--- config.mk ---
export PLATFORM = ihp-sg13g2
export DESIGN_NAME = seq_muldiv_unit
export DESIGN_NICKNAME = d
export VERILOG_FILES = /design/src/rtl/seq_muldiv_unit.sv
export SDC_FILE = /design/constraint.sdc
export NUM_CORES = 1
export LEC_CHECK = 0
export ABC_AREA = 1
export ABC_CLOCK_PERIOD_IN_PS = 4000
export BUFFER_PORTS_ARGS = -buffer_cell sg13g2_buf_2
export CORE_UTILIZATION = 41
export CTS_BUF_LIST = sg13g2_buf_16
export DETAILED_ROUTE_END_ITERATION = 6
export MAX_ROUTING_LAYER = Metal4
export RECOVER_POWER = 25
export SYNTH_ARGS = -nofsm -noshare
export SYNTH_HDL_FRONTEND = slang
export SYNTH_SLANG_ARGS = --single-unit
--- constraint.sdc ---
create_clock -name clock -period 4 [get_ports clock]
set_input_delay 0.4 -clock clock [delete_from_list [all_inputs] [get_ports clock]]
set_output_delay 0.4 -clock clock [all_outputs]
set_load 0.01 [all_outputs]
--- src/rtl/seq_muldiv_unit.sv ---
// rtl/seq_muldiv_unit.sv - multi-cycle radix-4 Booth multiplier / restoring divider with start/done handshake
// Optional divider enabled by defining MULDIV_DIV_EN; without it, divide ops finish in FIXUP with err=1.

module seq_muldiv_unit #(
    parameter int WIDTH = 32
) (
    input  logic             clock,
    input  logic             clear,
    input  logic             start,
    input  logic [1:0]       op,
    input  logic [WIDTH-1:0] a,
    input  logic [WIDTH-1:0] b,
    output logic             busy,
    output logic             done,
    output logic [WIDTH-1:0] hi,
    output logic [WIDTH-1:0] lo,
    output logic             err
);

    localparam int EXT      = WIDTH + 2;
    localparam int MUL_ITER = WIDTH / 2 + 1;
    localparam int CW       = $clog2(WIDTH + 1);

    typedef enum logic [1:0] {S_IDLE, S_RUN, S_FIXUP, S_DONE} state_t;

    state_t          state;
    logic [CW-1:0]   cnt;
    logic            is_div_q;

    // Booth datapath: {acc, mplr} shifts right two bits per step, so after
    // MUL_ITER steps it holds the full signed product of the extended operands.
    logic [EXT+1:0]   acc;
    logic [EXT+1:0]   mcand;
    logic [EXT-1:0]   mplr;
    logic             qm1;
    logic [EXT+1:0]   booth_add;
    logic [EXT+1:0]   booth_sum;
    logic [2*EXT+1:0] booth_shift;

    always_comb begin
        booth_add = '0;
        case ({mplr[1:0], qm1})
            3'b001, 3'b010: booth_add = mcand;
            3'b011:         booth_add = mcand << 1;
            3'b100:         booth_add = -(mcand << 1);
            3'b101, 3'b110: booth_add = -mcand;
            default:        booth_add = '0;
        endcase
        booth_sum   = acc + booth_add;
        booth_shift = $unsigned($signed({booth_sum, mplr}) >>> 2);
    end

`ifdef MULDIV_DIV_EN
    logic [WIDTH-1:0] a_q;
    logic [WIDTH-1:0] rem;
    logic [WIDTH-1:0] quo;
    logic [WIDTH-1:0] dvsr;
    logic             neg_q;
    logic             neg_r;
    logic             div_zero;
    logic [WIDTH-1:0] a_mag;
    logic [WIDTH-1:0] b_mag;
    logic [WIDTH:0]   trial_r;
    logic [WIDTH:0]   trial_d;
    logic [WIDTH-1:0] quo_fix;
    logic [WIDTH-1:0] rem_fix;

    // Magnitude of MIN wraps to itself, which reads correctly as unsigned.
    always_comb begin
        a_mag   = (!op[0] && a[WIDTH-1]) ? -a : a;
        b_mag   = (!op[0] && b[WIDTH-1]) ? -b : b;
        trial_r = {rem, quo[WIDTH-1]};
        trial_d = trial_r - {1'b0, dvsr};
        quo_fix = neg_q ? -quo : quo;
        rem_fix = neg_r ? -rem : rem;
    end
`endif

    always_ff @(posedge clock) begin
        if (clear) begin
            state    <= S_IDLE;
            busy     <= 1'b0;
            done     <= 1'b0;
            err      <= 1'b0;
            hi       <= '0;
            lo       <= '0;
            cnt      <= '0;
            is_div_q <= 1'b0;
            acc      <= '0;
            mcand    <= '0;
            mplr     <= '0;
            qm1      <= 1'b0;
`ifdef MULDIV_DIV_EN
            a_q      <= '0;
            rem      <= '0;
            quo      <= '0;
            dvsr     <= '0;
            neg_q    <= 1'b0;
            neg_r    <= 1'b0;
            div_zero <= 1'b0;
`endif
        end else begin
            case (state)
                S_IDLE, S_DONE: begin
                    if (start) begin
                        is_div_q <= op[1];
                        busy     <= 1'b1;
                        done     <= 1'b0;
                        acc      <= '0;
                        qm1      <= 1'b0;
                        mcand    <= op[0] ? {4'b0, a} : {{4{a[WIDTH-1]}}, a};
                        mplr     <= op[0] ? {2'b0, b} : {{2{b[WIDTH-1]}}, b};
                        if (op[1]) begin
`ifdef MULDIV_DIV_EN
                            a_q      <= a;
                            rem      <= '0;
                            quo      <= a_mag;
                            dvsr     <= b_mag;
                            neg_r    <= !op[0] && a[WIDTH-1];
                            neg_q    <= !op[0] && (a[WIDTH-1] ^ b[WIDTH-1]);
                            div_zero <= (b == '0);
                            cnt      <= CW'(WIDTH - 1);
                            state    <= (b == '0) ? S_FIXUP : S_RUN;
`else
                            state    <= S_FIXUP;
`endif
                        end else begin
                            cnt   <= CW'(MUL_ITER - 1);
                            state <= S_RUN;
                        end
                    end else begin
                        state <= S_IDLE;
                        done  <= 1'b0;
                    end
                end
                S_RUN: begin
                    // Both datapaths step; only the one selected by is_div_q is read in FIXUP.
                    acc  <= booth_shift[2*EXT+1:EXT];
                    mplr <= booth_shift[EXT-1:0];
                    qm1  <= mplr[1];
`ifdef MULDIV_DIV_EN
                    if (!trial_d[WIDTH]) begin
                        rem <= trial_d[WIDTH-1:0];
                        quo <= {quo[WIDTH-2:0], 1'b1};
                    end else begin
                        rem <= trial_r[WIDTH-1:0];
                        quo <= {quo[WIDTH-2:0], 1'b0};
                    end
`endif
                    if (cnt == '0) begin
                        state <= S_FIXUP;
                    end else begin
                        cnt <= cnt - 1'b1;
                    end
                end
                S_FIXUP: begin
                    state <= S_DONE;
                    busy  <= 1'b0;
                    done  <= 1'b1;
                    if (is_div_q) begin
`ifdef MULDIV_DIV_EN
                        if (div_zero) begin
                            hi  <= a_q;
                            lo  <= '1;
                            err <= 1'b1;
                        end else begin
                            hi  <= rem_fix;
                            lo  <= quo_fix;
                            err <= 1'b0;
                        end
`else
                        hi  <= '0;
                        lo  <= '0;
                        err <= 1'b1;
`endif
                    end else begin
                        hi  <= {acc[WIDTH-3:0], mplr[WIDTH+1:WIDTH]};
                        lo  <= mplr[WIDTH-1:0];
                        err <= 1'b0;
                    end
                end
                default: begin
                    state <= S_IDLE;
                    busy  <= 1'b0;
                    done  <= 1'b0;
                end
            endcase
        end
    end

endmodule

; Word-level counts from Yosys, hierarchy flattened
; Cells that the tools add are included.
[word_totals]
register_bits = 183
latchBits = 0
mem_bits_rw = 0
rom_bits = 0
inputBits = 69
out_inout_bits = 67
elab_cells = 63
memories = 0
[classes]
n_addsub = 4
mul = 0
div_mod_pow = 0
magnitude_cmp = 0
eq_ne = 13
shifts = 0
muxes = 23
n_bitwise = 0
reduce_logical = 11
[ops]
columns = op, count
row1 = 36-bit case mux with 4 select lines, 1
row2 = 36-bit 2-to-1 mux, 2
row3 = 36-bit negation, 2
row4 = 36-bit case mux with 2 select lines, 1
row5 = 34-bit 2-to-1 mux, 2
row6 = 34-bit case mux with 2 select lines, 1
row7 = 32-bit 2-to-1 mux, 2
row8 = 36-bit adder, 1
row9 = 6-bit 2-to-1 mux, 3
row10 = 6-bit case mux with 2 select lines, 1
row11 = 3-bit == test (second input constant), 3
row12 = 2-bit != test (second input constant), 4
row13 = 3-bit by 2-bit == test with 1-bit output (second input constant), 2
row14 = 6-bit zero test, 1
row15 = 2-bit 2-to-1 mux, 3
row16 = 1-bit case mux with 2 select lines, 3
row17 = 2-bit case mux with 3 select lines, 1
row18 = 2-bit AND reduction, 3
row19 = 2-bit OR reduction, 3
row20 = 6-bit by 1-bit subtractor with 6-bit output (second input constant), 1
row21 = 2-bit == test (second input constant), 2
row22 = 4-bit AND reduction, 1
row23 = 2-bit nonzero test, 2
row24 = 3-bit by 1-bit == test with 1-bit output (second input constant), 1
row25 = other kinds (3), 5

; Longest topological paths before layout
; Gate-level depths: netlist of run 1.
[depth]
depth_word = 5
ltp_mapped = 46
mapped_depth_nobuf = 44

; Least setup slack after synthesis of run 1
; No wires, ideal clock.
[synth_timing]
path_type = register -> register
start = register mcand[0]
end = register acc[31]
setup_time_ps = 125
arrival_time_ps = 3459
required_ps = 3875
path_slack_ps = 417
path_stages_with_launch = 32
cell_sequence = dfrbpq_1 > nor2_2 > nand4_1 > nand2b_2 > nor2_2 > nand3_1 > nor2_2 > nand3_1 > nor2_2 > nand3_1 > nor2_2 > nand3_1 > nand2b_2 > nor2_2 > nand3_1 > nand2b_2 > nor2_2 > nand4_1 > nor2_2 > nand2_2 > nor2_2 > inv_1 > o21ai_1 > nor2b_2 > a21o_1 > or2_1 > nor2b_2 > nand2_2 > nand2_2 > xor2_1 > nand2_1 > a21oi_2
[synth_via]
elab_chain_len = 4
elab_cells_between_ends = 5
cone_classes = add/sub (3) / mux (2)
[synth_rtl]
columns = element, line
row1 = "start, declared", 33  ; logic [EXT+1:0] mcand;
row2 = "start signal, assigned", 111  ; mcand <= op[0] ? {4'b0, a} : {{4{a[WIDTH-1]}}, a};
row3 = "36-bit negation, on equally long branches", "46, 45"
row4 = 36-bit case mux with 4 select lines *, 42  ; case ({mplr[1:0], qm1})
row5 = 36-bit adder *, 49  ; booth_sum = acc + booth_add;
row6 = 36-bit case mux with 2 select lines *, 103  ; case (state)
row7 = "end signal, assigned", 138  ; acc <= booth_shift[2*EXT+1:EXT];
row8 = "end, declared", 32  ; logic [EXT+1:0] acc;
; Every way passes the cells marked *; elsewhere a longest branch is shown, timed or not.
; A chain may end at the register's enable or synchronous reset.

; Worst setup path after layout of run 1
[layout_timing]
start = register mcand[1]
end = register acc[32]
; The elaborated chain is that of the path after synthesis.

==> run metrics, run 1 <==
library cells used by synthesis 30; Tot Pwr 6.59 mW; total number of vias approximately 9500; Detail Placement HPWL 29.9 mm; vias in the first global route approximately 9500; Clk pwr share 0.376; CP required 4.15 ns; clock buffer count from CTS 49; Comb pwr share 0.189; sequential share of power 0.435; nets@finish ~1800; setup TNS 0 ns; worst setup path start mcand[1]; antenna violations before repair 0; Synth Area per Inst 14.2 sq um; global-route wire length before repair 59.9 mm; Data arrival, critical path about 4 ns; max_slew headroom 0.839; Die Area roughly 60000 sq um; Crit Path Category reg -> reg; PD cells around 280 nW/um^2; Clock Pin Slew Worst Setup and Hold Paths approximately 0.020 ns; Switching Fraction 0.245; min-delay worst type reg -> reg; Clock Skews between 0.004 and 0.005 ns; Post-Synthesis Cells about 1300; vias per cell approximately 5.6; post-synthesis sequential area ratio 0.479; DRT antenna net count 0; DRT Metal2 WL between 20 and 25 mm; maxcap violations 0; largest family of logic cells by synthesized area simple AND/OR/NAND/NOR gates; Setup crit start kind register; Inserted Diodes 0; slowest stage delay, CP 0.19 ns; Yosys reg bits 177; cell area after layout 23300 sq um; worst r2r src mcand[1]; # setup viols final 0; sw power between 1.5 and 2 mW; Metal3 wire length 17.0 mm; non-filler cells, final about 1700; Die W 245 um; Post-DP Area roughly 21000 sq um; CTS H-Tree Depth 5; post-synthesis compound-gate area fraction 0.207; clk root buf buf_16; P&R area growth vs syn 28.7%; Initial Util 0.415; die height 245 um; Final WS setup between 0.15 and 0.2 ns; clock sink total 177; io pins approximately 140; Post-Syn Area roughly 18000 sq um; Least-Margin Pin Slew 0.405 ns; CTS Buffer Depth 3; Yosys top cell area share 0.479; port buffer count approximately 140; ratio of cells with drive above 1 in the final layout 0.0965; Skew-Pair Late Insertion Delay ~0.29 ns; DP Worst Slack 0.0253 ns; Max FO, Critical Path 4; fin. max-slew vios 0; min Tclk post-route just under 4 ns; routability cong. 0.652; ranking of synthesized cells by area dfrbpq_1, a21oi_1, nand2_1; achievable frequency approximately 260 MHz; Metal4 WL post-DR about 830 um; First DRT Iteration DRCs around 520; slowest stage cell, crit path dfrbpq_2; Ys Warns 1; wire per inst between 20 and 25 um; P_leak 1380 nW; DR DRC count 0; status complete, but fails checks; Placed Cells incl. Taps around 1600; Worst setup EP type register; max-fanout violation count 1; drt pass-1 iters 4; failing checks fanout limit; row count 55; GRT overflow 0; xor/xnor cell area share of the yosys netlist 0.0289; Core Box Area about 44000 sq um; final hold viol count 0; Final period util 0.962; CTS tree done; final wirelength between 30 and 40 mm; mux contribution to synthesized area 0; Int Pwr roughly 5.0 mW; Peak VDD IR a little under 7 mV; HP Start cnt[5]; simple-gate area share of the yosys netlist 0.223; Synth area leader dfrbpq_1; Total GRT Usage 0.114; largest net degree at the start of global routing 17; tap cells 0
worst max-delay path, delay by kind of cell (launching register included):
kind	cells	cell delay [ns]
buffers and inverters	4	0.38
DFF	1	0.19
and+or+nand+nor	28	2.78
AOI/OAI and AO/OA	3	0.25
xor gates and xnor gates	1	0.10
synthesized netlist by cell type:
cell / count
buf_1: 78
nand2_1: 204
and2_1: 7
nand3_1: 44
a21oi_1: 174
buf_2: 3
nor3_2: 1
a221oi_1: 13
nand3b_1: 6
nor2_2: 10
nand2_2: 5
nor2_1: 125
a21oi_2: 1
nand4_1: 10
nor3_1: 8
xor2_1: 3
nor2b_1: 36
a21o_1: 12
xnor2_1: 33
dfrbpq_1: 177
inv_2: 1
tiehi: 1
a22oi_1: 79
nand2b_2: 4
nor2b_2: 2
and3_1: 2
o21ai_1: 106
nand2b_1: 13
or2_1: 22
inv_1: 92
final timing paths:
check,to,slack (ns),cells after the start
worst min register to register,cnt[5],0.28,2
worst max register to register,acc[32],0.15,36
worst max-delay path,acc[32],0.15,36
worst min-delay path,cnt[5],0.28,2
cells in the final DEF, fill, tap and decap left out, types with 49 or more instances in the layout:
cell type,count
nor2_1,123
nand2_1,197
buf_16,49
a21oi_1,174
dfrbpq_1,174
inv_1,104
tiehi,177
o21ai_1,106
a22oi_1,79
buf_2,76
buf_1,201
flip-flops by register name, summed over array words and instances, names as in the netlist, 2 cells and up:
signal / flops
acc: 33
cnt: 6
hi: 32
lo: 32
mcand: 33
mplr: 34
state: 2
power groups by stage:
stage | Combinational (mW) | Sequential (mW) | Clock, mW
after floorplan | 0.895 | 2.84 | 0
after global placement | 1.19 | 2.88 | 0
after detailed placement | 1.21 | 2.89 | 0
after CTS | 1.22 | 2.87 | 2.50
after global routing | 1.40 | 2.90 | 2.58
final | 1.24 | 2.87 | 2.48
layer usage:
layer   vias to the layer above  share of wire  track usage
Metal1                     5128              -            -
Metal2                     4210           0.54        0.205
Metal3                      150           0.44        0.133
Metal4                        0          0.022            0
Metal5                        -              0            -
timing repair:
item / in CTS / in global routing
hold buffers: 0 / 0
setup buffers: 2 / 34
resized for setup: 0 / 15
pin swaps: 0 / 14
endpoints found under the setup margin: 1 / 8
layout make-up:
| cell class | count | area, sq um |
|---|---|---|
| clock inverter | 15 | 81.6 |
| fill | 2565 | 20300 |
| inverter | 93 | 513 |
| sequential | 177 | 8680 |
| tie | 177 | 1280 |
| timing repair buffer | 278 | 2160 |
| multi-input combinational | 920 | 8350 |
| clock buffer | 49 | 2220 |
stage by stage:
stage,hold slack [ns],util
2_1_floorplan,0.255,-
3_3_place_gp,0.268,0.477
3_5_place_dp,0.270,0.477
4_1_cts,0.276,0.530
5_1_grt,0.295,0.534
6_report,0.279,0.534
cell families (layout without fill, tap and decap cells):
kind of cell	Yosys count	in the layout
AND/OR/NAND/NOR	499	499
AO/OA/AOI/OAI	385	385
flip-flops	177	177
buffers and inverters	174	435
XOR/XNOR	36	36
other	1	177
Note: power is estimated with default switching activity, not from simulation.
==> run 2: changes to the inputs <==
--- a/config.mk
+++ b/config.mk
@@ -6,7 +6,7 @@
 export NUM_CORES = 1
 export LEC_CHECK = 0
 export ABC_AREA = 1
-export ABC_CLOCK_PERIOD_IN_PS = 4000
+export ABC_CLOCK_PERIOD_IN_PS = 4650
 export BUFFER_PORTS_ARGS = -buffer_cell sg13g2_buf_2
 export CORE_UTILIZATION = 41
 export CTS_BUF_LIST = sg13g2_buf_16
==> constraint.sdc (replaced) <==
create_clock -name clock -period 4.65 [get_ports clock]
set_input_delay 0.465 -clock clock [delete_from_list [all_inputs] [get_ports clock]]
set_output_delay 0.465 -clock clock [all_outputs]
set_load 0.01 [all_outputs]
==> run metrics, run 2 (same netlist as run 1, synthesis figures left out) <==
routability cong. 0.656; wire per inst approximately 23 um; CTS Buffer Depth 3; Clock Skews between 0.01 and 0.015 ns; ratio of cells with drive above 1 in the final layout 0.0886; row count 55; vias in the first global route 9608; Fin Hold WS between 0.2 and 0.3 ns; final wirelength 38.0 mm; Die Area around 60000 sq um; fin. max-slew vios 0; slowest stage cell, crit path nand4_1; Final period util 0.897; GR Util Metal4 0.00302; P&R area growth vs syn 26.9%; Clock Pin Slew Worst Setup and Hold Paths roughly 0.02 ns; Biggest register mplr; Inserted Diodes 0; Crit path buffers/inverters 1; setup TNS 0 ns; vias per cell approximately 5.5; max reg flops 34; Max FO, Critical Path 4; Reg area 8670 sq um; antenna violations before repair 0; min Tclk post-route around 4.2 ns; CTS H-Tree Depth 5; total number of vias 9247; maxcap violations 0; Data arrival, critical path between 4 and 5 ns; status complete, but fails checks; # setup viols final 0; die height 245 um; commonest cells after routing, fill and taps aside nand2_1, dfrbpq_1, tiehi, a21oi_1, buf_1; max-fanout violation count 1; GRT overflow 0; Worst setup EP type register; Final WS setup between 0.4 and 0.5 ns; Most Crowded Layer GR Metal2; failing checks fanout limit; commonest non-fill, non-tap cell in the layout nand2_1; Crit path top cell by count nor2_2; Total GRT Usage 0.115; DRT Metal2 WL between 20 and 25 mm; Core Box Area ~44000 sq um; Resized Gates After CTS 0; Die W 245 um; Least-Margin Pin Slew about 0.35 ns; Metal3 wire length between 15 and 20 mm; hold buffer count at CTS 0; Fill cells 2544; Initial Util 0.415; Peak VDD IR between 5 and 6 mV; Crit Path Category reg -> reg; min-delay worst type reg -> reg; DR DRC count 0; registers with the most flip-flops mplr: 34 flops, acc: 33 flops, mcand: 33 flops; DP Worst Slack around 0.50 ns; drt pass-1 iters 5; tap cells 0; PD cells around 250 nW/um^2; final hold viol count 0; largest net degree at the start of global routing 17; family with the most delay on the worst path simple AND/OR/NAND/NOR gates; First DRT Iteration DRCs 338; Multi-input gate area 8320 sq um; GR Util Metal3 0.134; io pins 136; P_leak ~1400 nW; RSZ-0062 raised after global routing false; Setup crit start kind register; nets@finish approximately 1700; clock buffer count from CTS just under 50; Detail Placement HPWL roughly 30 mm; CP required 4.81 ns; global-route wire length before repair around 60 mm; non-filler cells, final between 1500 and 2000; Skew-Pair Late Insertion Delay 0.29 ns; CTS tree done; achievable frequency ~240 MHz; Metal4 WL post-DR about 940 um; port buffer count about 140; clock sink total 177; slowest stage delay, CP roughly 0.24 ns; DRT antenna net count 0; clk root buf buf_16; Metal2 Use GR 0.202; Placed Cells incl. Taps roughly 1600; max_slew headroom 0.862; Tot Pwr around 5.6 mW
-- run 2: where the power goes --
part	internal (mW)	total, mW	switching, mW
logic	0.377	1.04	0.666
registers	2.35	2.47	0.118
clock network	1.54	2.13	0.594
-- run 2: worst paths after layout --
| kind | startpoint | to | slack, ns | cells after the start |
|---|---|---|---|---|
| max | mcand[0] | acc[31] | 0.48 | 34 |
| min | cnt[5] | cnt[5] | 0.28 | 2 |
| max reg2reg | mcand[0] | acc[31] | 0.48 | 34 |
| min reg2reg | cnt[5] | cnt[5] | 0.28 | 2 |
-- run 2: timing repair --
action,CTS,global route
setup buffers,0,3
endpoints found under the hold margin,0,0
setup endpoints to repair,0,2
-- run 2: final cells by class --
type / instances / area share
flip-flops and latches: 177 / 0.378
multi-input cells: 920 / 0.362
clock buffers: 49 / 0.0968
repair buffers: 239 / 0.0817
tie cells: 177 / 0.0559
inverters: 93 / 0.0221
clock inverters: 15 / 0.00356
-- run 2: worst reg2reg max path, delay by kind of cell (launching register included) --
kind,cells,stage delay (ns)
AO/OA/AOI/OAI,3,0.19
AND/OR/NAND/NOR,28,3.27
flip-flops,1,0.20
buffers and inverters,1,0.11
XOR/XNOR,2,0.27
-- run 2: per-stage QoR --
step / area, sq um / util
global route: 23000 / 0.527
global placement: 20700 / 0.476
detailed placement: 20700 / 0.476
CTS: 23000 / 0.528
floorplan: 19400 / -
finish: 23000 / 0.527
-- run 2: routing by layer --
metal / vias to the layer above / share of wire
Metal5: - / 0
Metal4: 0 / 0.025
Metal3: 135 / 0.44
Metal2: 4068 / 0.53
Metal1: 5044 / -
==> run 3: changes to the inputs <==
--- a/config.mk
+++ b/config.mk
@@ -5,9 +5,9 @@
 export SDC_FILE = /design/constraint.sdc
 export NUM_CORES = 1
 export LEC_CHECK = 0
-export ABC_AREA = 1
 export ABC_CLOCK_PERIOD_IN_PS = 4650
 export BUFFER_PORTS_ARGS = -buffer_cell sg13g2_buf_2
+export CORE_ASPECT_RATIO = 0.6
 export CORE_UTILIZATION = 41
 export CTS_BUF_LIST = sg13g2_buf_16
 export DETAILED_ROUTE_END_ITERATION = 6
==> run metrics, run 3 <==
nets@finish ~2100; worst setup path start mcand[1]; drt pass-1 iters 5; Yosys reg bits between 150 and 200; registers with the most flip-flops mplr: 34 flops, acc: 33 flops, mcand: 33 flops; post-synthesis sequential area ratio 0.376; P&R area growth vs syn 17.7%; Peak VDD IR 7.38 mV; GRT overflow 0; post-layout util 0.490; RSZ-0062 raised after global routing false; PD cells roughly 210 nW/um^2; Worst setup EP type register; Fill cells 3413; Max FO, Critical Path 8; DRT antenna net count 0; commonest cells after routing, fill and taps aside nand2_1, a21oi_1, buf_1, dfrbpq_1, tiehi; commonest non-fill, non-tap cell in the layout nand2_1; DP Worst Slack 0.497 ns; commonest cells in the netlist nand2_1, a21oi_1, dfrbpq_1, buf_1, nor2_1; antenna violations before repair 0; CTS tree done; Clock Pin Slew Worst Setup and Hold Paths roughly 0.020 ns; Post-DP Area 25000 sq um; vias per cell about 6.1; Detail Placement HPWL between 40 and 50 mm; clock sink total ~180; failing checks fanout limit; Resized Gates After CTS 0; min Tclk post-route 4.23 ns; # setup viols final 0; ratio of cells with drive above 1 in the final layout 0.0709; First DRT Iteration DRCs between 600 and 700; Synth Area per Inst 13.5 sq um; achievable frequency between 200 and 250 MHz; Die Area 74700 sq um; Multi-input gate area between 10000 and 15000 sq um; postcts setup bufs 0; fin. max-slew vios 0; routability cong. ~0.63; Data arrival, critical path 4.40 ns; cell area after layout about 27000 sq um; max-fanout violation count 1; HP Start cnt[5]; Die W around 340 um; Primary FF master, synth dfrbpq_1; worst r2r src mcand[1]; Yosys top cell area share 0.376; total number of vias 12488; CTS H-Tree Depth 5; hold buffer count at CTS 0; library cells used by synthesis 38; Inserted Diodes 0; final hold viol count 0; maxcap violations 0; Crit Path Category reg -> reg; max reg flops 34; io pins 136; Least-Margin Pin Slew 0.723 ns; Setup crit start kind register; tap cells 0; Total GRT Usage 0.125; final wirelength between 50 and 60 mm; status complete, but fails checks; most common cell in the netlist nand2_1; Skew-Pair Late Insertion Delay around 0.30 ns; clk root buf buf_16; Final WS setup 0.415 ns; Initial Util 0.416; max_slew headroom 0.712; Final period util 0.911; Reg area about 8700 sq um; setup TNS 0 ns; min-delay worst type reg -> reg; Post-Syn Area between 20000 and 25000 sq um; P_leak 1880 nW; CP required 4.82 ns; wire per inst 25.1 um; Ys Warns 1; largest net degree at the start of global routing 17; row count 48; Clock Skews ~0.013 ns; ranking of synthesized cells by area dfrbpq_1, a21oi_1, nand2_1; die height around 220 um; Synth area leader dfrbpq_1; vias in the first global route 12799; Core Box Area 55500 sq um; clock buffer count from CTS a little under 50; Post-Synthesis Cells 1706; port buffer count between 100 and 150; Biggest register mplr; global-route wire length before repair slightly above 80 mm; CTS Buffer Depth 3; DR DRC count 0
==> run 3: cell count changes after synthesis, sizes merged, moves of 29 or more <==
cell,change
a21oi,+67
buf,+112
inv,-51
nand2,+75
nand3,+61
nor3,+30
nor4,+29
==> run 3: final cells by class <==
cell class,count,area share
clock buffer,49,0.0817
multi-input combinational,1293,0.454
timing repair buffer,306,0.0867
clock inverter,15,0.00300
sequential,177,0.319
inverter,42,0.00861
tie,177,0.0472
==> run 3: worst max-delay path, cell delays in order (launching register included) <==
cell      delay, ns
dfrbpq_1       0.24
or4_1          0.35
nor4_2         0.26
nand4_1        0.35
nor4_2         0.18
buf_1          0.22
mux2_1         0.16
nand4_1        0.26
nand2_2        0.13
nand4_1        0.12
and4_1         0.16
o21ai_1        0.13
o21ai_1        0.10
a221oi_1       0.44
nor4_2         0.14
nor4_2         0.25
nor4_1         0.11
nor4_2         0.25
nand4_1        0.16
a21oi_1        0.10
==> run 3: through the flow <==
stage | instances | hold WS, ns | power (mW)
after floorplan | 1882 | 0.256 | 3.36
after global placement | 1995 | 0.266 | 3.65
after detailed placement | 1995 | 0.270 | 3.67
after CTS | 2059 | 0.277 | 5.83
after global routing | 2059 | 0.285 | 6.07
final | 2059 | 0.273 | 5.82
==> run 3: power by group <==
part	switching, mW	internal, mW
Clock	0.604	1.54
Sequential	0.102	2.28
Combinational	0.851	0.449
==> run 3: layer usage <==
metal	global-route usage	routed length (um)	vias to the layer above
Metal3	0.161	25300	344
Metal5	-	0	-
Metal4	0.000343	1810	0
Metal2	0.203	24600	5640
Metal1	-	-	6504
==> run 3: logic make-up (layout without fill, tap and decap cells) <==
| group | count (synthesis) | in the layout | share of synthesized area |
|---|---|---|---|
| compound gates | 439 | 439 | 0.190 |
| xor+xnor | 81 | 81 | 0.0509 |
| buf+inv | 235 | 412 | 0.0899 |
| flops | 177 | 177 | 0.376 |
| mux | 13 | 13 | 0.0102 |
| other cells | 1 | 177 | 0.000314 |
| simple gates | 760 | 760 | 0.283 |
==> run 3: worst paths after layout <==
path              endpoint  cells past startpoint  slack, ns
setup reg to reg   acc[32]                     19       0.42
hold / removal      cnt[5]                      2       0.27
setup / recovery   acc[32]                     19       0.42
hold reg to reg     cnt[5]                      2       0.27
